This run uses the ASAP7 PDK with modified .lib files. The gates' delay, capacitance and power values were changed, so the results differ from those of the original ASAP7. The other PDK files (.lef, .gds, wire RC) are unchanged.

[src/rtl/seg_pkg.sv]
// seg_pkg: shared definitions for the serial 7-segment display driver.
//   state_e   - frame sequencer states
//   SEG_BLANK - code for a fully dark digit (active-low segments)
//   hex_seg() - hex nibble to active-low {dp,g,f,e,d,c,b,a} pattern, dp off
package seg_pkg;

  typedef enum logic [2:0] {
    ST_IDLE,
    ST_LOAD,
    ST_SHIFT,
    ST_LATCH,
    ST_DONE
  } state_e;

  localparam logic [7:0] SEG_BLANK = 8'hFF;

  function automatic logic [7:0] hex_seg(input logic [3:0] nib);
    logic [7:0] code;
    case (nib)
      4'h0:    code = 8'hC0;
      4'h1:    code = 8'hF9;
      4'h2:    code = 8'hA4;
      4'h3:    code = 8'hB0;
      4'h4:    code = 8'h99;
      4'h5:    code = 8'h92;
      4'h6:    code = 8'h82;
      4'h7:    code = 8'hF8;
      4'h8:    code = 8'h80;
      4'h9:    code = 8'h90;
      4'hA:    code = 8'h88;
      4'hB:    code = 8'h83;
      4'hC:    code = 8'hC6;
      4'hD:    code = 8'hA1;
      4'hE:    code = 8'h86;
      default: code = 8'h8E;
    endcase
    return code;
  endfunction

endpackage

[src/rtl/hex_to_seg.sv]
// hex_to_seg: one digit's segment byte.
//   nibble_i - hex value of the digit
//   point_i  - 1 lights the decimal point
//   le_i     - 1 blanks the whole digit (overrides point)
//   code_o   - active-low {dp,g,f,e,d,c,b,a}
module hex_to_seg
  import seg_pkg::*;
(
  input  logic [3:0] nibble_i,
  input  logic       point_i,
  input  logic       le_i,
  output logic [7:0] code_o
);

  logic [7:0] raw;

  always_comb begin
    raw = hex_seg(nibble_i);
    if (le_i) begin
      code_o = SEG_BLANK;
    end else begin
      code_o = {raw[7] & ~point_i, raw[6:0]};
    end
  end

endmodule

[src/rtl/seg_p2s_driver.sv]
// seg_p2s_driver: decodes a hex value to 7-seg bytes and shifts the frame
// MSB first into the display's shift-register chain, then pulses the latch.
//   clk, rst_n  - clock, asynchronous active-low reset
//   start       - request one frame (honoured only when idle)
//   num         - hex value, nibble i -> digit i
//   point / le  - per-digit decimal point enable / blank
//   busy, done  - frame in progress / one-cycle completion pulse
//   seg_clk, seg_sout, seg_latch, seg_clrn - serial display interface
module seg_p2s_driver
  import seg_pkg::*;
#(
  parameter int unsigned CLK_DIV = 2,
  parameter int unsigned DIGITS  = 4
) (
  input  logic                  clk,
  input  logic                  rst_n,
  input  logic                  start,
  input  logic [4*DIGITS-1:0]   num,
  input  logic [DIGITS-1:0]     point,
  input  logic [DIGITS-1:0]     le,
  output logic                  busy,
  output logic                  done,
  output logic                  seg_clk,
  output logic                  seg_sout,
  output logic                  seg_latch,
  output logic                  seg_clrn
);

  localparam int unsigned      FRAME_W  = 8 * DIGITS;
  localparam int unsigned      DIV_W    = (CLK_DIV > 1) ? $clog2(CLK_DIV) : 1;
  localparam logic [DIV_W-1:0] DIV_LAST = DIV_W'(CLK_DIV - 1);
  localparam logic [5:0]       BIT_LAST = 6'(FRAME_W - 1);

  state_e               state_q, state_d;
  logic [FRAME_W-1:0]   frame_q, frame_d;
  logic [FRAME_W-1:0]   frame_load;
  logic [5:0]           bit_q, bit_d;
  logic [DIV_W-1:0]     div_q, div_d;
  logic                 sclk_q, sclk_d;
  logic                 sout_q, sout_d;
  logic                 clrn_q;

  for (genvar i = 0; i < DIGITS; i++) begin : g_digit
    hex_to_seg u_hex_to_seg (
      .nibble_i (num[4*i +: 4]),
      .point_i  (point[i]),
      .le_i     (le[i]),
      .code_o   (frame_load[8*i +: 8])
    );
  end

  always_ff @(posedge clk or negedge rst_n) begin
    if (!rst_n) begin
      state_q <= ST_IDLE;
      frame_q <= '0;
      bit_q   <= '0;
      div_q   <= '0;
      sclk_q  <= 1'b0;
      sout_q  <= 1'b0;
      clrn_q  <= 1'b0;
    end else begin
      state_q <= state_d;
      frame_q <= frame_d;
      bit_q   <= bit_d;
      div_q   <= div_d;
      sclk_q  <= sclk_d;
      sout_q  <= sout_d;
      clrn_q  <= 1'b1;
    end
  end

  always_comb begin
    state_d = state_q;
    frame_d = frame_q;
    bit_d   = bit_q;
    div_d   = div_q;
    sclk_d  = sclk_q;
    sout_d  = sout_q;

    case (state_q)
      ST_IDLE: begin
        if (start) begin
          frame_d = frame_load;
          state_d = ST_LOAD;
        end
      end
      ST_LOAD: begin
        sout_d  = frame_q[FRAME_W-1];
        bit_d   = '0;
        div_d   = '0;
        sclk_d  = 1'b0;
        state_d = ST_SHIFT;
      end
      ST_SHIFT: begin
        if (div_q == DIV_LAST) begin
          div_d = '0;
          if (!sclk_q) begin
            sclk_d = 1'b1;
          end else begin
            // Falling seg_clk: present the next bit, or finish after the last one.
            sclk_d = 1'b0;
            if (bit_q == BIT_LAST) begin
              state_d = ST_LATCH;
            end else begin
              bit_d   = bit_q + 6'd1;
              frame_d = {frame_q[FRAME_W-2:0], 1'b0};
              sout_d  = frame_q[FRAME_W-2];
            end
          end
        end else begin
          div_d = div_q + 1'b1;
        end
      end
      ST_LATCH: begin
        if (div_q == DIV_LAST) begin
          div_d   = '0;
          state_d = ST_DONE;
        end else begin
          div_d = div_q + 1'b1;
        end
      end
      ST_DONE: begin
        state_d = ST_IDLE;
      end
      default: begin
        state_d = ST_IDLE;
      end
    endcase
  end

  always_comb begin
    busy      = (state_q == ST_LOAD) || (state_q == ST_SHIFT) || (state_q == ST_LATCH);
    done      = (state_q == ST_DONE);
    seg_latch = (state_q == ST_LATCH);
    seg_clk   = sclk_q;
    seg_sout  = sout_q;
    seg_clrn  = clrn_q;
  end

endmodule

[config.mk]
export PLATFORM = asap7
export DESIGN_NAME = seg_p2s_driver
export DESIGN_NICKNAME = d
export VERILOG_FILES = /design/src/rtl/seg_pkg.sv /design/src/rtl/hex_to_seg.sv /design/src/rtl/seg_p2s_driver.sv
export SDC_FILE = /design/constraint.sdc
export NUM_CORES = 1
export LEC_CHECK = 0
export BC_NLDM_LIB_FILES = /design/modified/asap7sc7p5t_AO_RVT_FF_nldm_211120.lib /design/modified/asap7sc7p5t_INVBUF_RVT_FF_nldm_220122.lib /design/modified/asap7sc7p5t_OA_RVT_FF_nldm_211120.lib /design/modified/asap7sc7p5t_SIMPLE_RVT_FF_nldm_211120.lib /design/modified/asap7sc7p5t_SEQ_RVT_FF_nldm_220123.lib
export BUFFER_PORTS_ARGS = -buffer_cell BUFx3_ASAP7_75t_R
export CAP_MARGIN = 20
export CORE_MARGIN = 0.75
export CORE_UTILIZATION = 50
export CORNER = BC
export DETAILED_ROUTE_END_ITERATION = 7
export PLACE_DENSITY = 0.68
export SYNTH_ARGS = -nofsm -noshare
export SYNTH_HDL_FRONTEND = slang
export SYNTH_SLANG_ARGS = --single-unit
[constraint.sdc]
# times in ps, capacitances in fF
create_clock -name clk -period 470 [get_ports clk]
set_input_delay 70.5 -clock clk [delete_from_list [all_inputs] [get_ports clk]]
set_output_delay 70.5 -clock clk [all_outputs]
set_load 2 [all_outputs]
[asap7_excerpts/config.mk]
# Excerpt of asap7/config.mk
# The design's config.mk overrides what is set with ?=.
export DONT_USE_CELLS          = *x1p*_ASAP7* *xp*_ASAP7*
export DONT_USE_CELLS          += SDF* ICG*
export IO_PLACER_H             ?= M4
export IO_PLACER_V             ?= M5
export PLACE_DENSITY ?= 0.60
export MIN_ROUTING_LAYER       ?= M2
export MIN_CLK_ROUTING_LAYER   ?= M4
export MAX_ROUTING_LAYER       ?= M7
[asap7_excerpts/tech.lef]
# Excerpt of asap7/lef/asap7_tech_1x_201209.lef
LAYER M2
  TYPE ROUTING ;
  DIRECTION HORIZONTAL ;
  WIDTH 0.018 ;
  PITCH 0.045 0.036 ;
END M2
LAYER M3
  TYPE ROUTING ;
  DIRECTION VERTICAL ;
  PITCH 0.036 ;
  WIDTH 0.018 ;
END M3
LAYER M4
  TYPE ROUTING ;
  DIRECTION HORIZONTAL ;
  PITCH 0.048 ;
  WIDTH 0.024 ;
END M4
LAYER M5
  TYPE ROUTING ;
  DIRECTION VERTICAL ;
  PITCH 0.048 ;
  WIDTH 0.024 ;
END M5
LAYER M6
  TYPE ROUTING ;
  DIRECTION HORIZONTAL ;
  PITCH 0.064 ;
  WIDTH 0.032 ;
END M6
LAYER M7
  TYPE ROUTING ;
  DIRECTION VERTICAL ;
  PITCH 0.064 ;
  WIDTH 0.032 ;
  TYPE ROUTING ;
  DIRECTION VERTICAL ;
END M7
# Excerpt of asap7/lef/asap7sc7p5t_28_R_1x_220121a.lef
SITE asap7sc7p5t
  CLASS CORE ;
  SIZE 0.054 BY 0.270 ;
END asap7sc7p5t
[asap7_excerpts/setRC.tcl]
# Excerpt of asap7/setRC.tcl
# Resistance in kohm and capacitance in fF, per um of wire. Final timing uses extracted values instead.
set_layer_rc -layer M2 -resistance 4.62311E-02 -capacitance 1.84542E-01
set_layer_rc -layer M3 -resistance 3.63251E-02 -capacitance 1.53955E-01
set_layer_rc -layer M4 -resistance 2.03083E-02 -capacitance 1.89434E-01
set_layer_rc -layer M5 -resistance 1.93005E-02 -capacitance 1.71593E-01
set_layer_rc -layer M6 -resistance 1.18619E-02 -capacitance 1.76146E-01
set_layer_rc -layer M7 -resistance 1.25311E-02 -capacitance 1.47030E-01
set_wire_rc -signal -resistance 3.23151E-02 -capacitance 1.73323E-01
set_wire_rc -clock -resistance 5.13971E-02 -capacitance 1.44549E-01
[asap7_excerpts/modified/cells.lib]
/* Modified .lib (not the original ASAP7 values) */
/* An excerpt, not the whole library; the values are the modified ones that the flow read. Cells:
   for some kinds of gate, the type with the most instances after synthesis of the first run. Some
   cells of the worst setup path after synthesis of the first run are included. Some of that path's
   arcs have their delay table, with only the index points near the path's slews and loads. Where
   several tables fit an arc's edges, the slowest sets its delay; tables that set no delay on this
   path are left out. Further tables are examples, with their first few index points only. All files
   have the units and conditions of the first. Everything else is left out. */
/* /design/modified/asap7sc7p5t_AO_RVT_FF_nldm_211120.lib (modified) */
library (asap7sc7p5t_AO_RVT_FF_nldm_211120) {
  delay_model : table_lookup;
  capacitive_load_unit (1,ff);
  leakage_power_unit : "1pW";
  time_unit : "1ps";
  voltage_unit : "1V";
  input_threshold_pct_fall : 50;
  input_threshold_pct_rise : 50;
  nom_voltage : 0.77;
  output_threshold_pct_fall : 50;
  output_threshold_pct_rise : 50;
  slew_lower_threshold_pct_fall : 10;
  slew_lower_threshold_pct_rise : 10;
  slew_upper_threshold_pct_fall : 90;
  slew_upper_threshold_pct_rise : 90;
  lu_table_template (delay_template_7x7_x1) {
    variable_1 : input_net_transition;
    variable_2 : total_output_net_capacitance;
  }
  power_lut_template (power_template_7x7_x1) {
    variable_1 : input_transition_time;
    variable_2 : total_output_net_capacitance;
  }
  cell (AO21x1_ASAP7_75t_R) {
    area : 0.08748;
    leakage_power () {
      value : 86.936;
    }
    pin (Y) {
      direction : output;
      function : "(A1 * A2) + (B)";
      internal_power () {
        related_pin : "B";
        when : "(!A1 * !A2)";
        rise_power (power_template_7x7_x1) {
          index_1 ("5, 10, 20");
          index_2 ("0.72, 1.44");
          values ( \
            "0.178125, 0.186505", \
            "0.169572, 0.176468", \
            "0.164564, 0.170815" \
          );
        }
      }
    }
    pin (A1) {
      direction : input;
      capacitance : 0.489806;
    }
    pin (A2) {
      direction : input;
      capacitance : 0.500997;
    }
    pin (B) {
      direction : input;
      capacitance : 0.501226;
    }
  }
  cell (AO32x1_ASAP7_75t_R) {
    area : 0.11664;
    pin (Y) {
      direction : output;
      function : "(A1 * A2 * A3) + (B1 * B2)";
      timing () {
        related_pin : "A3";
        timing_sense : positive_unate;
        timing_type : combinational;
        when : "(A1 * A2 * B1 * !B2)";
        cell_fall (delay_template_7x7_x1) {
          index_1 ("5, 10, 20");
          index_2 ("0.72, 1.44");
          values ( \
            "24.6432, 27.4347", \
            "25.974, 28.7716", \
            "28.6968, 31.4952" \
          );
        }
      }
    }
    pin (A1) {
      direction : input;
      capacitance : 0.439187;
    }
    pin (A2) {
      direction : input;
      capacitance : 0.371092;
    }
    pin (A3) {
      direction : input;
      capacitance : 0.408784;
    }
    pin (B1) {
      direction : input;
      capacitance : 0.383868;
    }
    pin (B2) {
      direction : input;
      capacitance : 0.35004;
    }
  }
  cell (AOI21x1_ASAP7_75t_R) {
    area : 0.11664;
    pin (Y) {
      direction : output;
      function : "(!A1 * !B) + (!A2 * !B)";
      timing () {
        related_pin : "B";
        timing_sense : negative_unate;
        timing_type : combinational;
        when : "(A1 * !A2)";
        cell_rise (delay_template_7x7_x1) {
          index_1 ("5, 10");
          index_2 ("0.36, 0.72, 1.44");
          values ( \
            "7.43793, 8.5589, 10.7014", \
            "9.09653, 10.2204, 12.3877" \
          );
        }
      }
    }
    pin (A1) {
      direction : input;
      capacitance : 0.979434;
    }
    pin (A2) {
      direction : input;
      capacitance : 0.860918;
    }
    pin (B) {
      direction : input;
      capacitance : 0.98088;
    }
  }
}
/* /design/modified/asap7sc7p5t_INVBUF_RVT_FF_nldm_220122.lib (modified) */
library (asap7sc7p5t_INVBUF_RVT_FF_nldm_211120) {
  lu_table_template (delay_template_7x7_x1) {
    variable_1 : input_net_transition;
    variable_2 : total_output_net_capacitance;
  }
  power_lut_template (power_template_7x7_x1) {
    variable_1 : input_transition_time;
    variable_2 : total_output_net_capacitance;
  }
  cell (BUFx2_ASAP7_75t_R) {
    area : 0.0729;
    leakage_power () {
      value : 98.2858;
    }
    pin (Y) {
      direction : output;
      function : "A";
      timing () {
        related_pin : "A";
        timing_sense : positive_unate;
        timing_type : combinational;
        cell_rise (delay_template_7x7_x1) {
          index_1 ("5, 10");
          index_2 ("5.76, 11.52, 23.04");
          values ( \
            "14.0502, 19.715, 30.8511", \
            "15.1734, 20.8372, 31.9702" \
          );
        }
      }
    }
    pin (A) {
      direction : input;
      capacitance : 0.438552;
    }
  }
  cell (INVx1_ASAP7_75t_R) {
    area : 0.04374;
    leakage_power () {
      value : 29.3546;
    }
    pin (Y) {
      direction : output;
      function : "!A";
      timing () {
        related_pin : "A";
        timing_sense : negative_unate;
        timing_type : combinational;
        cell_fall (delay_template_7x7_x1) {
          index_1 ("10, 20, 40");
          index_2 ("1.44, 2.88, 5.76");
          values ( \
            "9.44468, 13.5299, 21.3898", \
            "12.0906, 17.0871, 25.2865", \
            "15.4899, 22.2462, 32.4274" \
          );
        }
      }
      internal_power () {
        related_pin : "A";
        rise_power (power_template_7x7_x1) {
          index_1 ("5, 10");
          index_2 ("0.72, 1.44, 2.88");
          values ( \
            "0.305983, 0.315135, 0.322643", \
            "0.29461, 0.300117, 0.305691" \
          );
        }
      }
    }
    pin (A) {
      direction : input;
      capacitance : 0.594833;
    }
  }
}
/* /design/modified/asap7sc7p5t_OA_RVT_FF_nldm_211120.lib (modified) */
library (asap7sc7p5t_OA_RVT_FF_nldm_211120) {
  lu_table_template (delay_template_7x7_x1) {
    variable_1 : input_net_transition;
    variable_2 : total_output_net_capacitance;
  }
  cell (OA211x2_ASAP7_75t_R) {
    area : 0.11664;
    leakage_power () {
      value : 145.028;
    }
    pin (Y) {
      direction : output;
      function : "(A1 * B * C) + (A2 * B * C)";
      timing () {
        related_pin : "A1";
        timing_sense : positive_unate;
        timing_type : combinational;
        cell_rise (delay_template_7x7_x1) {
          index_1 ("5, 10, 20");
          index_2 ("1.44, 2.88, 5.76");
          values ( \
            "15.4872, 17.7948, 21.6061", \
            "16.623, 18.854, 22.6836", \
            "18.8097, 21.0949, 24.9101" \
          );
        }
      }
    }
    pin (A1) {
      direction : input;
      capacitance : 0.514108;
    }
    pin (A2) {
      direction : input;
      capacitance : 0.541898;
    }
    pin (B) {
      direction : input;
      capacitance : 0.415166;
    }
    pin (C) {
      direction : input;
      capacitance : 0.424898;
    }
  }
}
/* /design/modified/asap7sc7p5t_SIMPLE_RVT_FF_nldm_211120.lib (modified) */
library (asap7sc7p5t_SIMPLE_RVT_FF_nldm_250407) {
  lu_table_template (delay_template_7x7) {
    variable_1 : input_net_transition;
    variable_2 : total_output_net_capacitance;
  }
  cell (AND2x2_ASAP7_75t_R) {
    area : 0.08748;
    cell_leakage_power : 69.456;
    leakage_power () {
      value : 69.456;
    }
    pin (Y) {
      direction : output;
      function : "(A * B)";
      timing () {
        related_pin : "B";
        timing_sense : positive_unate;
        timing_type : combinational;
        cell_fall (delay_template_7x7) {
          index_1 ("5, 10");
          index_2 ("1.44, 2.88");
          values ( \
            "13.7901, 16.0109", \
            "15.4158, 17.6368" \
          );
        }
      }
    }
    pin (A) {
      direction : input;
      capacitance : 0.395869;
    }
    pin (B) {
      direction : input;
      capacitance : 0.403908;
    }
  }
  cell (MAJx2_ASAP7_75t_R) {
    area : 0.13122;
    cell_leakage_power : 133.707;
    leakage_power () {
      value : 133.707;
    }
    pin (Y) {
      direction : output;
      function : "(A * B) + (A * C) + (B * C)";
      timing () {
        related_pin : "A";
        timing_sense : positive_unate;
        timing_type : combinational;
        cell_rise (delay_template_7x7) {
          index_1 ("5, 10");
          index_2 ("1.44, 2.88, 5.76");
          values ( \
            "16.9133, 19.53, 24.0064", \
            "18.3832, 20.9959, 25.4614" \
          );
        }
      }
    }
    pin (A) {
      direction : input;
      capacitance : 0.481865;
    }
    pin (B) {
      direction : input;
      capacitance : 0.913011;
    }
    pin (C) {
      direction : input;
      capacitance : 0.786254;
    }
  }
  cell (NAND2x1_ASAP7_75t_R) {
    area : 0.08748;
    cell_leakage_power : 52.5764;
    leakage_power () {
      value : 52.5764;
    }
    pin (Y) {
      direction : output;
      function : "(!A) + (!B)";
      timing () {
        related_pin : "A";
        timing_sense : negative_unate;
        timing_type : combinational;
        cell_rise (delay_template_7x7) {
          index_1 ("5, 10, 20");
          index_2 ("0.72, 1.44");
          values ( \
            "7.59984, 9.56206", \
            "9.2061, 11.18", \
            "12.0484, 14.3971" \
          );
        }
      }
    }
    pin (A) {
      direction : input;
      capacitance : 0.841604;
    }
    pin (B) {
      direction : input;
      capacitance : 0.842829;
    }
  }
  cell (NOR2x1_ASAP7_75t_R) {
    area : 0.08748;
    cell_leakage_power : 51.8364;
    leakage_power () {
      value : 51.8364;
    }
    pin (Y) {
      direction : output;
      function : "(!A * !B)";
      timing () {
        related_pin : "A";
        timing_sense : negative_unate;
        timing_type : combinational;
        cell_rise (delay_template_7x7) {
          index_1 ("5, 10, 20");
          index_2 ("0.72, 1.44, 2.88");
          values ( \
            "7.13901, 9.12662, 13.0141", \
            "8.42133, 10.4724, 14.3794", \
            "10.0734, 12.5188, 16.8601" \
          );
        }
      }
    }
    pin (A) {
      direction : input;
      capacitance : 0.751714;
    }
    pin (B) {
      direction : input;
      capacitance : 0.761891;
    }
  }
  cell (OR3x1_ASAP7_75t_R) {
    area : 0.08748;
    cell_leakage_power : 71.3506;
    leakage_power () {
      value : 71.3506;
    }
    pin (Y) {
      direction : output;
      function : "(A) + (B) + (C)";
    }
    pin (A) {
      direction : input;
      capacitance : 0.542567;
    }
    pin (B) {
      direction : input;
      capacitance : 0.508945;
    }
    pin (C) {
      direction : input;
      capacitance : 0.536402;
    }
  }
  cell (OR4x1_ASAP7_75t_R) {
    area : 0.10206;
    pin (Y) {
      direction : output;
      function : "(A) + (B) + (C) + (D)";
      timing () {
        related_pin : "B";
        timing_sense : positive_unate;
        timing_type : combinational;
        cell_fall (delay_template_7x7) {
          index_1 ("10, 20");
          index_2 ("0.72, 1.44");
          values ( \
            "24.9327, 27.8369", \
            "27.0945, 29.9914" \
          );
        }
      }
    }
    pin (A) {
      direction : input;
      capacitance : 0.545252;
    }
    pin (B) {
      direction : input;
      capacitance : 0.509325;
    }
    pin (C) {
      direction : input;
      capacitance : 0.508237;
    }
    pin (D) {
      direction : input;
      capacitance : 0.523268;
    }
  }
  cell (TIEHIx1_ASAP7_75t_R) {
    area : 0.04374;
    cell_leakage_power : 0.882143;
    leakage_power () {
      value : 0.882143;
    }
    pin (H) {
      direction : output;
      function : "1";
    }
  }
  cell (XOR2x2_ASAP7_75t_R) {
    area : 0.16038;
    cell_leakage_power : 176.646;
    leakage_power () {
      value : 176.646;
    }
    pin (Y) {
      direction : output;
      function : "(A * !B) + (!A * B)";
      timing () {
        related_pin : "A";
        timing_sense : non_unate;
        timing_type : combinational;
        cell_rise (delay_template_7x7) {
          index_1 ("5, 10, 20");
          index_2 ("1.44, 2.88, 5.76");
          values ( \
            "17.6032, 19.5733, 22.927", \
            "18.7214, 20.6946, 24.0476", \
            "20.666, 22.6409, 25.9961" \
          );
        }
      }
    }
    pin (A) {
      direction : input;
      capacitance : 0.975909;
    }
    pin (B) {
      direction : input;
      capacitance : 1.06011;
    }
  }
}
/* /design/modified/asap7sc7p5t_SEQ_RVT_FF_nldm_220123.lib (modified) */
library (asap7sc7p5t_SEQ_RVT_FF_nldm_220123) {
  lu_table_template (delay_template_7x7) {
    variable_1 : input_net_transition;
    variable_2 : total_output_net_capacitance;
  }
  power_lut_template (passive_power_template_7x1) {
    variable_1 : input_transition_time;
  }
  cell (DFFASRHQNx1_ASAP7_75t_R) {
    area : 0.37908;
    leakage_power () {
      value : 200.205;
    }
    pin (QN) {
      direction : output;
      function : "IQN";
      timing () {
        related_pin : "CLK";
        timing_sense : non_unate;
        timing_type : rising_edge;
        cell_rise (delay_template_7x7) {
          index_1 ("5, 10");
          index_2 ("0.72, 1.44, 2.88");
          values ( \
            "40.2689, 44.1186, 50.4729", \
            "41.9203, 45.7811, 52.1384" \
          );
        }
      }
    }
    pin (CLK) {
      direction : input;
      capacitance : 0.483026;
      internal_power () {
        when : "(!D * !RESETN * !SETN * !QN)";
        rise_power (passive_power_template_7x1) {
          index_1 ("5, 10, 20");
          values ( \
            "0.645585, 0.636244, 0.627196" \
          );
        }
      }
    }
    pin (D) {
      direction : input;
      capacitance : 0.598492;
    }
    pin (RESETN) {
      direction : input;
      capacitance : 0.770793;
    }
    pin (SETN) {
      direction : input;
      capacitance : 1.11788;
    }
    ff (IQN,IQNN) {
      clear : "!SETN";
      clocked_on : "CLK";
      next_state : "!D";
      preset : "!RESETN";
    }
  }
}
(results with the modified .lib)
; ---- Word level (Yosys, flattened, before mapping)
; Memories as Yosys holds them, arrays and structs flattened.
; Cells that the tools add are included.
[op_classes]
n_addsub = 2
n_reduce_logical = 11
bitwise = 8
n_eq_ne = 11
n_mux = 28
[ops]
columns = operator, count
row1 = 32-bit two-way mux, 4
row2 = 32-bit case mux with 2 select lines, 1
row3 = 8-bit two-way mux, 4
row4 = 6-bit two-way mux, 3
row5 = 3-bit two-way mux, 5
row6 = 3-bit case mux with 4 select lines, 1
row7 = 6-bit case mux with 2 select lines, 1
row8 = "2-bit inequality test, second input constant", 5
row9 = 5-bit AND reduction, 2
row10 = "6-bit by 1-bit adder with 6-bit output, second input constant", 1
row11 = "3-bit by 2-bit equality test with 1-bit output, second input constant", 2
row12 = "6-bit by 5-bit equality test with 1-bit output, second input constant", 1
row13 = 1-bit two-way mux, 6
row14 = 1-bit case mux with 2 select lines, 3
row15 = 2-bit nonzero test, 3
row16 = "1-bit AND, first input constant", 4
row17 = 1-bit inverter, 4
row18 = 4-bit AND reduction, 1
row19 = "3-bit by 1-bit equality test with 1-bit output, second input constant", 1
row20 = "3-bit equality test, second input constant", 1
row21 = 3-bit zero test, 1
row22 = 1-bit logical OR, 2
row23 = "2-bit by 1-bit inequality test with 1-bit output, second input constant", 1
row24 = 2-bit AND reduction, 1
row25 = other kinds (2), 2
[totals]
word_cells = 71
romBits = 448
memories = 4
register_bits = 45
out_inout_bits = 6
input_bits = 27
[memory_table]
columns = name, words, width, read_ports, rd_clocked_by_memory_dff, write_ports, line
row1 = (name not given), 16, 7, 1, 0, 0, seg_pkg.sv:19  ; case (nib)
row2 = (name not given), 16, 7, 1, 0, 0, seg_pkg.sv:19
row3 = (name not given), 16, 7, 1, 0, 0, seg_pkg.sv:19
row4 = (name not given), 16, 7, 1, 0, 0, seg_pkg.sv:19

; ---- Depth between registers and ports, before layout
; Gate-level depths: netlist of the first run.
[depth]
word_depth = 5
ltp_mapped = 8

; ---- By module
; A second synthesis of the first run with hierarchy kept.
[unflattened]
cells_unflattened = 488
area_unflattened_um2 = 63.379
[by_module_without_submodules]
columns = mod, n_inst, seq_area_each_um2, area_each_um2, cells_each
row1 = seg_p2s_driver, 1, 17.059, 45.854, 312
row2 = hex_to_seg (g_digit[1].u_hex_to_seg ...), 3, 0.000, 4.316, 45
row3 = hex_to_seg (g_digit[0].u_hex_to_seg), 1, 0.000, 4.578, 41

; ---- Worst setup path after synthesis of the first run
; Ideal clock, no wire load.
[synth_timing]
kind = input-to-reg
startpoint = input port num[5]
endpoint = register frame_q[10]
path_buffers = 1
t_arrival_ps = 170.3
path_stages = 6
path_slack_ps = 283.2
path_cell_list = BUFx2 INVx1 OR4x1 AO32x1 AND2x2 AOI21x1
[synth_via]
elab_chain_len = 4
[synth_rtl]
columns = element, line
row1 = "start, declared", seg_p2s_driver.sv:18  ; input logic [4*DIGITS-1:0] num,
row2 = memory read 16 x 7 bit, -
row3 = 8-bit two-way mux, hex_to_seg.sv:19  ; if (le_i) begin
row4 = 32-bit two-way mux, seg_p2s_driver.sv:82  ; if (start) begin
row5 = 32-bit case mux with 2 select lines, seg_p2s_driver.sv:80  ; case (state_q)
row6 = "end signal, assigned", seg_p2s_driver.sv:63  ; frame_q <= frame_d;
row7 = "end, declared", seg_p2s_driver.sv:35  ; logic [FRAME_W-1:0] frame_q, frame_d;
; No other way between the ends. The select of a mux whose other input is x is not followed.
; A chain may end at the register's enable or synchronous reset.

; ---- Worst setup path after layout of the first run
[layout_timing]
startpoint = register state_q[1]
endpoint = register frame_q[20]
[layout_via]
elab_chain_len = 3
word_cells_on_any_way = 9
cone_classes = eq/ne (5) / mux (1) / reduce/logical (3)
[layout_rtl]
columns = element, line
row1 = "start, declared", seg_p2s_driver.sv:34  ; state_e state_q, state_d;
row2 = "start signal, assigned", seg_p2s_driver.sv:62  ; state_q <= state_d;
row3 = 3-bit by 2-bit equality test with 1-bit output or 3-bit zero test (tied branches), seg_p2s_driver.sv:80
row4 = 2-bit inequality test (no source line) or 2-bit nonzero test (tied branches), -
row5 = 5-bit AND reduction (no source line), -
; Several ways; a longest one is shown, not always the timed one.

; ---- Use of the excerpt's cells after synthesis of the first run
[synth_cells_by_type]
columns = cell, count, total_area_um2
row1 = INVx1, 47, 2.056
row2 = DFFASRHQNx1, 45, 17.059
row3 = AO21x1, 33, 2.887
row4 = BUFx2, 28, 2.041
row5 = OR3x1, 21, 1.837
row6 = AND2x2, 19, 1.662
row7 = OA211x2, 16, 1.866
row8 = OR4x1, 13, 1.327
row9 = NOR2x1, 13, 1.137
row10 = AOI21x1, 12, 1.400
row11 = AO32x1, 11, 1.283
row12 = NAND2x1, 11, 0.962
row13 = MAJx2, 4, 0.525
row14 = XOR2x2, 3, 0.481
row15 = TIEHIx1, 1, 0.044
row16 = types not in the excerpt (23), 95, 11.999
row17 = all cells, 372, 48.566

; ---- Cell delays on the worst setup path before layout of the first run
; Ideal clock, no wire load.
[synth_path_start]
kind = input-to-reg
input_arrival_ps = 70.5
[synth_arcs]
columns = cell, pins, edges, input_slew_ps, fanout, load_fF, cell_delay_ps
row1 = BUFx2, A->Y, rise->rise, 0.0, 10, 6.16, 13.3
row2 = INVx1, A->Y, rise->fall, 15.4, 4, 2.43, 14.0
row3 = OR4x1, B->Y, fall->fall, 18.2, 1, 0.41, 25.4
row4 = AO32x1, A3->Y, fall->fall, 8.4, 1, 0.40, 24.3
row5 = AND2x2, B->Y, fall->fall, 8.2, 1, 0.98, 14.1
row6 = AOI21x1, B->Y, fall->rise, 6.1, 1, 0.60, 8.6
[synth_capture]
t_arrival_ps = 170.3
required_time_ps = 453.5
path_slack_ps = 283.2

(results with the modified .lib)
==> impl_metrics.csv, run 1 <==
group,metric,value,unit
routing,detail_route.wl_per_cell,1.78,um
placed_design,gp_congestion,0.509,
setup_path,cp-end-kind,"flop",
floorplan,fp-row-count,36,
clock_network,cts_tree,"done",
setup_path,arrival,308,ps
sta,tightest_slew,165,ps
sta,relSlewSlack,0.486,
pwr,p_clk_frac,0.241,
setup_path,critPathMaxFanout,39,
synth,synthArstFlopShare,1.00,
finish,final_nets,450,
sta,rsz0062_at_grt,"false",
synth,avgSynthCellArea,0.131,um2
hold_path,hp-class,"in -> async",
synth,yosysWarnings,1,
placed_design,dp_hpwl,614,um
finish,area_growth,10.2,%
sta,drv_slew,0,
finish,nFillCells,517,
run_status,outcome,"finished clean",
clock_network,h-tree-depth,2,
clock_network,clock_latency,29,ps
sta,fmax,3410,MHz
floorplan,design.die.area,129,um2
clock_network,clkTransAtPathRegs,22,ps
finish,multi_input_area,26.7,um2
pwr,p_total,0.000308,W
placed_design,port-buffer-count,32,
finish,layout-drive-gt1-share,0.264,
routing,ant_nets,0,
finish,insertedDiodeCount,0,
synth,syn-cell-area,48.6,um2
pwr,ir_drop,0.00187,V
grt,grt_start_max_net_pins,46,
floorplan,fp.dieW,11.4,um
finish,register_area,17.1,um2
clock_network,holdBufCountCts,0,
pwr,power.leakage,31.3,nW
setup_path,start_kind,"flop",
sta,finalSetupTns,0,ps
clock_network,cts_buffers,5,
routing,firstDrtPassIters,3,
grt,grt_pass1_vias,3327,
routing,via_count,3653,
sta,period_needed,294,ps
pwr,pwr-share-comb,0.161,
pwr,intPower,0.000237,W
clock_network,cts_sinks,45,
setup_path,worstPathRequired,485,ps
clock_network,cts_setup_buffers,0,
clock_network,cts_resized,0,
setup_path,path_class,"reg -> reg",
pwr,p_per_area,5750,nW/um2
grt,grtUsageTotal,0.0883,
sta,finalClockSkew,3.15,ps
synth,synth_cell_types,38,
flow_run,maxCapViolations,0,
sta,hold_viol,0,
pwr,p_switching,0.0000708,W
clock_network,clock_path_buffers,2,
synth,yosysSeqAreaShare,0.351,
grt,grt_remaining_overflow,0,
clock_network,cts-root-buf,"BUFx2",
floorplan,io_pins,33,
synth,synth_seq_cells,45,
floorplan,die_height,11.4,um
floorplan,start_util,0.508,
pwr,power_frac_seq,0.598,
sta,post-route-period-util,0.625,
routing,wirelength,883,um
pwr,swShare,0.230,
routing,drt_iter0_drc,119,
grt,grt_pass1_wl,1.49,mm
floorplan,core-area,95.5,um2
sta,setup_viol,0,
synth,ys.flop_type,"DFFASRHQNx1",
routing,via_per_inst,7.36,
synth,synth_cells,372,
routing,remaining_drc_errors,0,
-- logic make-up after synthesis --
family                   share of synthesized area
AO/OA/AOI/OAI                                0.321
XOR/XNOR                                    0.0132
adder cells (fa/ha/maj)                     0.0108
buffers and inverters                       0.0979
flip-flops                                   0.351
other                                     0.000901
AND/OR/NAND/NOR                              0.205
-- layout make-up --
class	count	share of cell area
inverters	50	0.0420
clock inverters	3	0.00436
multi-input cells	243	0.499
clock buffers	5	0.00681
repair buffers	32	0.0523
flip-flops and latches	45	0.319
well taps	72	0.0392
tie cells	46	0.0376
-- final timing paths --
check / startpoint / slack, ps / end / depth (start not counted)
max: state_q[1]$_DFFE_PN0P_ / 176 / frame_q[20]$_DFFE_PN0P_ / 5
min: rst_n / 38 / frame_q[18]$_DFFE_PN0P_ / 1
max reg2reg: state_q[1]$_DFFE_PN0P_ / 176 / frame_q[20]$_DFFE_PN0P_ / 5
min reg2reg: frame_q[26]$_DFFE_PN0P_ / 39 / frame_q[26]$_DFFE_PN0P_ / 1
max in group asynchronous: rst_n / 409 / frame_q[0]$_DFFE_PN0P_ / 1
min in group clk: frame_q[26]$_DFFE_PN0P_ / 39 / frame_q[26]$_DFFE_PN0P_ / 1
-- through the flow --
step / instances / instance area (um2) / hold WS, ps / util / setup slack [ps]
5_1_grt: 496 / 53.5 / 38.2 / 0.560 / 165
3_3_place_gp: 488 / 52.9 / 38.2 / 0.554 / 188
4_1_cts: 496 / 53.5 / 38.7 / 0.560 / 181
2_1_floorplan: 417 / 50.5 / 36.5 / - / 283
3_5_place_dp: 488 / 52.9 / 38.1 / 0.554 / 185
6_report: 496 / 53.5 / 38.3 / 0.560 / 176
-- cell usage after synthesis, drive strengths merged (2+ instances only) --
master	count	area (um2)
AOI211	5	0.875
AND3	11	0.977
AND2	19	1.66
DFFASRHQN	45	17.1
AOI22	2	0.292
INV	50	2.25
OR3	21	1.84
OA21	14	1.43
NOR2	14	1.28
AO21	33	2.89
AO32	11	1.28
BUF	33	2.51
AOI21	12	1.40
NAND2	11	0.962
OA211	16	1.87
MAJ	4	0.525
AND4	6	0.612
OAI21	13	1.52
OAI22	5	0.729
OR2	3	0.262
NAND3	3	0.481
AO221	10	1.46
OA31	6	1.31
AOI221	2	0.408
OR4	14	1.44
XOR2	3	0.481
NOR3	2	0.321
-- critical path: stages, from the launching register on --
cell and delay (ps):
DFFASRHQNx1 87, INVx2 29, AND3x1 86, AOI221x1 29, AO221x1 34, OAI21x1 5
-- metal layers --
layer  vias up  routed length, um  global-route usage
M1        1382                  -                   -
M2        2044                335               0.208
M3         199                462               0.186
M4          28                 68              0.0189
M5           0                 16              0.0159
M6           0                  0                   0
M7           -                  0                   0
-- state kept, by name, summed over array words and instances (netlist names) --
name / count
frame_q: 32
bit_q: 6
state_q: 3
div_q: 1
seg_clk: 1
seg_clrn: 1
seg_sout: 1
-- power groups by stage --
stage	Sequential [W]	Clock (W)	Combinational, W
after floorplan	0.000190	0	0.0000383
after global placement	0.000190	0	0.0000490
after detailed placement	0.000190	0	0.0000492
after CTS	0.000184	0.0000751	0.0000492
after global routing	0.000184	0.0000796	0.0000516
final	0.000184	0.0000742	0.0000494
-- cells in the final DEF, fill, tap and decap left out, types with 3 or more instances in the layout --
master	synthesis	final
BUFx2	28	5
OR2x2	3	3
XOR2x2	3	3
AO21x1	33	33
AND2x2	19	19
OA31x2	6	6
NAND3x1	3	3
AOI211x1	5	5
AOI21x1	12	12
AO32x1	11	11
AND4x1	6	6
OAI21x1	13	13
OR3x1	21	21
OR4x1	13	13
DFFASRHQNx1	45	45
MAJx2	4	4
AO221x1	10	10
OA21x2	14	14
OA211x2	16	16
INVx1	47	47
NAND2x1	11	11
OAI22x1	5	5
INVx3	1	3
NOR2x1	13	13
BUFx3	4	32
AND3x1	10	10
TIEHIx1	1	46
(Power assumes the default switching activity.)
==> run 2: changes to the inputs <==
Settings changed: PLACE_DENSITY 0.68 to 0.7.
Clock period 470 ps to 240 ps, I/O delays scaled along.
(results with the modified .lib)
==> impl_metrics.csv, run 2 (synthesized netlist as in run 1, its figures left out) <==
group,metric,value,unit
clock_network,cts_setup_buffers,0,
sta,rsz0062_at_grt,"false",
setup_path,path_class,"reg -> reg",
sta,drv_slew,0,
routing,ant_nets,0,
pwr,ir_drop,0.00450,V
clock_network,cts_buffers,5,
setup_path,cp-end-kind,"flop",
floorplan,design.die.area,129,um2
setup_path,worstPathRequired,264,ps
pwr,power_frac_seq,0.542,
sta,post-route-period-util,0.866,
pwr,intPower,0.000532,W
clock_network,clock_path_buffers,2,
finish,final_nets,458,
sta,tightest_slew,92.7,ps
pwr,p_switching,0.000133,W
finish,fin_cells,504,
setup_path,r2r-start,"bit_q[3]$_DFFE_PN0P_",
finish,mostFrequentLayoutCell,"INVx1",
placed_design,gp_congestion,0.517,
grt,grtUsageTotal,0.0867,
routing,wirelength,876,um
run_status,violations,"negative hold slack",
sta,fin_ws,32.2,ps
finish,max_flop_register,"frame_q",
routing,remaining_drc_errors,0,
routing,firstDrtPassIters,2,
pwr,p_clk_frac,0.312,
sta,fmax,4810,MHz
grt,grt_pass1_wl,1.47,mm
routing,detail_route.wl_per_cell,1.74,um
clock_network,cts-root-buf,"BUFx2",
finish,insertedDiodeCount,0,
clock_network,cts_tree,"done",
pwr,p_total,0.000665,W
grt,grt_pass1_vias,3310,
setup_path,start_kind,"flop",
routing,via_per_inst,7.29,
clock_network,cts_sinks,45,
floorplan,die_height,11.4,um
sta,whs,-0.959,ps
sta,finalSetupTns,0,ps
clock_network,cts_resized,0,
finish,largestRegisters,"frame_q x32, bit_q x6, state_q x3",
placed_design,dp_cells,496,
finish,largest_register_ffs,32,
finish,nFillCells,528,
clock_network,holdBufCountCts,0,
setup_path,rr_endpoint,"frame_q[4]$_DFFE_PN0P_",
placed_design,dp_hpwl,632,um
floorplan,core-area,95.5,um2
floorplan,io_pins,33,
clock_network,h-tree-depth,2,
finish,final_cell_mix,"47 x INVx1, 46 x TIEHIx1, 45 x DFFASRHQNx1, 40 x BUFx3, 33 x AO21x1",
floorplan,fp.dieW,11.4,um
run_status,outcome,"finished, violations left",
placed_design,port-buffer-count,32,
finish,area_growth,12.3,%
pwr,swShare,0.200,
setup_path,reg2regPathDepth,5,
setup_path,critPathMaxFanout,23,
sta,finalClockSkew,3.49,ps
routing,via_count,3674,
pwr,p_per_area,12200,nW/um2
setup_path,reg2reg_slack,32,ps
flow_run,maxCapViolations,0,
finish,layout-drive-gt1-share,0.278,
floorplan,fp-row-count,36,
sta,period_needed,208,ps
pwr,pwr-share-comb,0.146,
placed_design,dp_worst_setup_slack,39.6,ps
routing,drt_iter0_drc,86,
clock_network,clkTransAtPathRegs,22,ps
pwr,power.leakage,33.0,nW
sta,setup_viol,0,
sta,relSlewSlack,0.710,
setup_path,arrival,232,ps
sta,hold_viol,1,
hold_path,hp-class,"in -> async",
floorplan,start_util,0.508,
grt,grt_start_max_net_pins,46,
clock_network,clock_latency,29,ps
grt,grt_remaining_overflow,0,
[run 2: worst max-delay path, stage by stage (launching register included)]
cell and delay [ps]:
DFFASRHQNx1 56, OR4x2 42, OA31x2 17, OA21x2 32, OA211x2 32, AO21x1 18
[run 2: final cells by class]
type	instances	area, um2	area share
Clock buffer	8	0.933	0.0171
Inverter	50	2.25	0.0412
Multi-Input combinational cell	243	26.7	0.490
Sequential cell	45	17.1	0.313
Tap cell	72	2.10	0.0385
Tie cell	46	2.01	0.0369
Timing Repair Buffer	40	3.50	0.0641
[run 2: per-stage QoR]
step	cell area, um2	utilization	hold WS, ps
after CTS	54.6	0.571	6.26
after global routing	54.6	0.571	0.723
after detailed placement	53.6	0.561	38.1
final	54.6	0.571	-0.959
after floorplan	50.5	-	17.6
after global placement	53.6	0.561	37.6
[run 2: worst max-delay path by stage]
stage,slack (ps),startpoint,end
6_report,32,bit_q[3]$_DFFE_PN0P_,frame_q[4]$_DFFE_PN0P_
5_1_grt,31,bit_q[1]$_DFFE_PN0P_,frame_q[7]$_DFFE_PN0P_
4_1_cts,36,bit_q[3]$_DFFE_PN0P_,frame_q[23]$_DFFE_PN0P_
3_5_place_dp,40,bit_q[3]$_DFFE_PN0P_,frame_q[0]$_DFFE_PN0P_
3_3_place_gp,42,bit_q[3]$_DFFE_PN0P_,frame_q[0]$_DFFE_PN0P_
2_1_floorplan,56,bit_q[3]$_DFFE_PN0P_,state_q[0]$_DFFE_PN0P_
[run 2: routing by layer]
layer,global-route usage,wire (um),part of all wire,up-vias
M2,0.205,328,0.37,2047
M1,-,-,-,1398
M6,0,0,0,0
M4,0.0195,73,0.083,28
M5,0.0179,16,0.018,0
M7,0,0,0,-
M3,0.180,457,0.52,201
[run 2: power groups by stage]
| stage | registers, W | logic, W | clock network [W] |
|---|---|---|---|
| floorplan | 0.000372 | 0.0000751 | 0 |
| global placement | 0.000372 | 0.0000952 | 0 |
| detailed placement | 0.000372 | 0.0000960 | 0 |
| CTS | 0.000360 | 0.0000962 | 0.000209 |
| global route | 0.000360 | 0.000101 | 0.000216 |
| finish | 0.000360 | 0.0000968 | 0.000207 |
==> run 3: changes to the inputs <==
Settings changed: CORE_MARGIN 0.75 to default, RECOVER_POWER from default to 100.
(results with the modified .lib)
==> impl_metrics.csv, run 3 (synthesized netlist as in run 1, its figures left out) <==
group,metric,value,unit
setup_path,rr_endpoint,"frame_q[12]$_DFFE_PN0P_",
clock_network,cts_buffers,5,
sta,relSlewSlack,0.611,
setup_path,path_class,"reg -> reg",
finish,mostFrequentLayoutCell,"INVx1",
routing,firstDrtPassIters,4,
clock_network,clock_path_buffers,2,
floorplan,fp.dieW,11.9,um
finish,max_flop_register,"frame_q",
grt,grtUsageTotal,0.0800,
sta,setup_viol,0,
setup_path,r2r-start,"state_q[1]$_DFFE_PN0P_",
setup_path,critPathMaxFanout,25,
floorplan,die_height,11.9,um
clock_network,cts_tree,"done",
clock_network,cts_setup_buffers,0,
sta,finalClockSkew,3.25,ps
setup_path,reg2regPathDepth,6,
setup_path,crit_slowest_cell,"DFFASRHQNx1",
sta,whs,9.44,ps
placed_design,dp_hpwl,640,um
setup_path,start_kind,"flop",
routing,via_per_inst,7.33,
finish,insertedDiodeCount,0,
sta,hold_viol,0,
clock_network,h-tree-depth,2,
pwr,p_total,0.000663,W
finish,largestRegisters,"frame_q x32, bit_q x6, state_q x3",
grt,grt_pass1_vias,3292,
setup_path,slowest_delay,72,ps
finish,final_nets,458,
flow_run,maxCapViolations,0,
clock_network,cts_resized,0,
clock_network,clock_latency,28,ps
placed_design,gp_congestion,0.542,
finish,layout-drive-gt1-share,0.273,
finish,final_cell_mix,"48 x INVx1, 46 x TIEHIx1, 45 x DFFASRHQNx1, 33 x AO21x1, 30 x BUFx3",
placed_design,port-buffer-count,32,
sta,post-route-period-util,0.912,
finish,nFillCells,520,
floorplan,start_util,0.508,
grt,grt_pass1_wl,1.50,mm
floorplan,io_pins,33,
grt,grt_start_max_net_pins,46,
sta,fmax,4570,MHz
setup_path,worstPathRequired,254,ps
floorplan,core-area,95.5,um2
setup_path,cp-end-kind,"flop",
pwr,p_per_area,12200,nW/um2
finish,area_growth,12.0,%
setup_path,reg2reg_slack,21,ps
routing,detail_route.wl_per_cell,1.76,um
clock_network,cts_sinks,45,
clock_network,holdBufCountCts,0,
setup_path,arrival,233,ps
routing,via_count,3696,
pwr,power.leakage,32.5,nW
floorplan,design.die.area,141,um2
grt,grt_remaining_overflow,0,
run_status,outcome,"finished clean",
setup_path,crit_path_cell_trace,"INVx1, AND3x1, BUFx3, AOI221x1, AO221x1, OAI21x1",
clock_network,cts-root-buf,"BUFx2",
pwr,ir_drop,0.00410,V
hold_path,hp-class,"in -> async",
routing,remaining_drc_errors,0,
sta,rsz0062_at_grt,"false",
finish,fin_util,0.569,
floorplan,fp-row-count,36,
routing,wirelength,888,um
clock_network,clkTransAtPathRegs,21,ps
sta,drv_slew,0,
sta,tightest_slew,125,ps
finish,largest_register_ffs,32,
routing,drt_iter0_drc,92,
finish,fin_cells,504,
routing,ant_nets,0,
sta,period_needed,219,ps
sta,finalSetupTns,0,ps
placed_design,dp_cells,496,
## run 3: worst max-delay path by stage
stage	to	slack, ps	from	cells after the start
floorplan	state_q[0]$_DFFE_PN0P_	56	bit_q[3]$_DFFE_PN0P_	5
CTS	frame_q[12]$_DFFE_PN0P_	35	state_q[1]$_DFFE_PN0P_	6
detailed placement	frame_q[23]$_DFFE_PN0P_	39	state_q[1]$_DFFE_PN0P_	5
finish	frame_q[12]$_DFFE_PN0P_	21	state_q[1]$_DFFE_PN0P_	6
global placement	frame_q[0]$_DFFE_PN0P_	40	bit_q[3]$_DFFE_PN0P_	5
global route	frame_q[12]$_DFFE_PN0P_	15	state_q[1]$_DFFE_PN0P_	6
## run 3: final cells by class
class,instances,area (um2),area share
repair buffers,40,3.35,0.0617
tie cells,46,2.01,0.0370
flip-flops and latches,45,17.1,0.314
clock buffers,8,0.933,0.0172
multi-input cells,243,26.7,0.491
well taps,72,2.10,0.0386
inverters,50,2.23,0.0410
## run 3: where the power goes
group | internal [W] | total, W | switching (W)
clock network | 0.000119 | 0.000206 | 0.0000862
registers | 0.000361 | 0.000361 | 0.0000000935
logic | 0.0000513 | 0.0000963 | 0.0000450
## run 3: worst max-delay path, delay by kind of cell, from the launching register on
| kind | cells | cell delay [ps] |
|---|---|---|
| and+or+nand+nor | 1 | 24 |
| AOI/OAI and AO/OA | 3 | 50 |
| DFF | 1 | 72 |
| buffers and inverters | 2 | 55 |
## run 3: stage by stage
stage	setup slack, ps	area, um2
finish	21.0	54.4
global route	15.1	54.4
CTS	35.2	54.6
detailed placement	39.0	53.6
global placement	40.5	53.6
floorplan	55.5	50.5
## run 3: layer usage
layer	wire length [um]	global-route usage
M4	74	0.0189
M7	0	0
M5	22	0.0163
M3	445	0.160
M6	0	0
M2	346	0.196
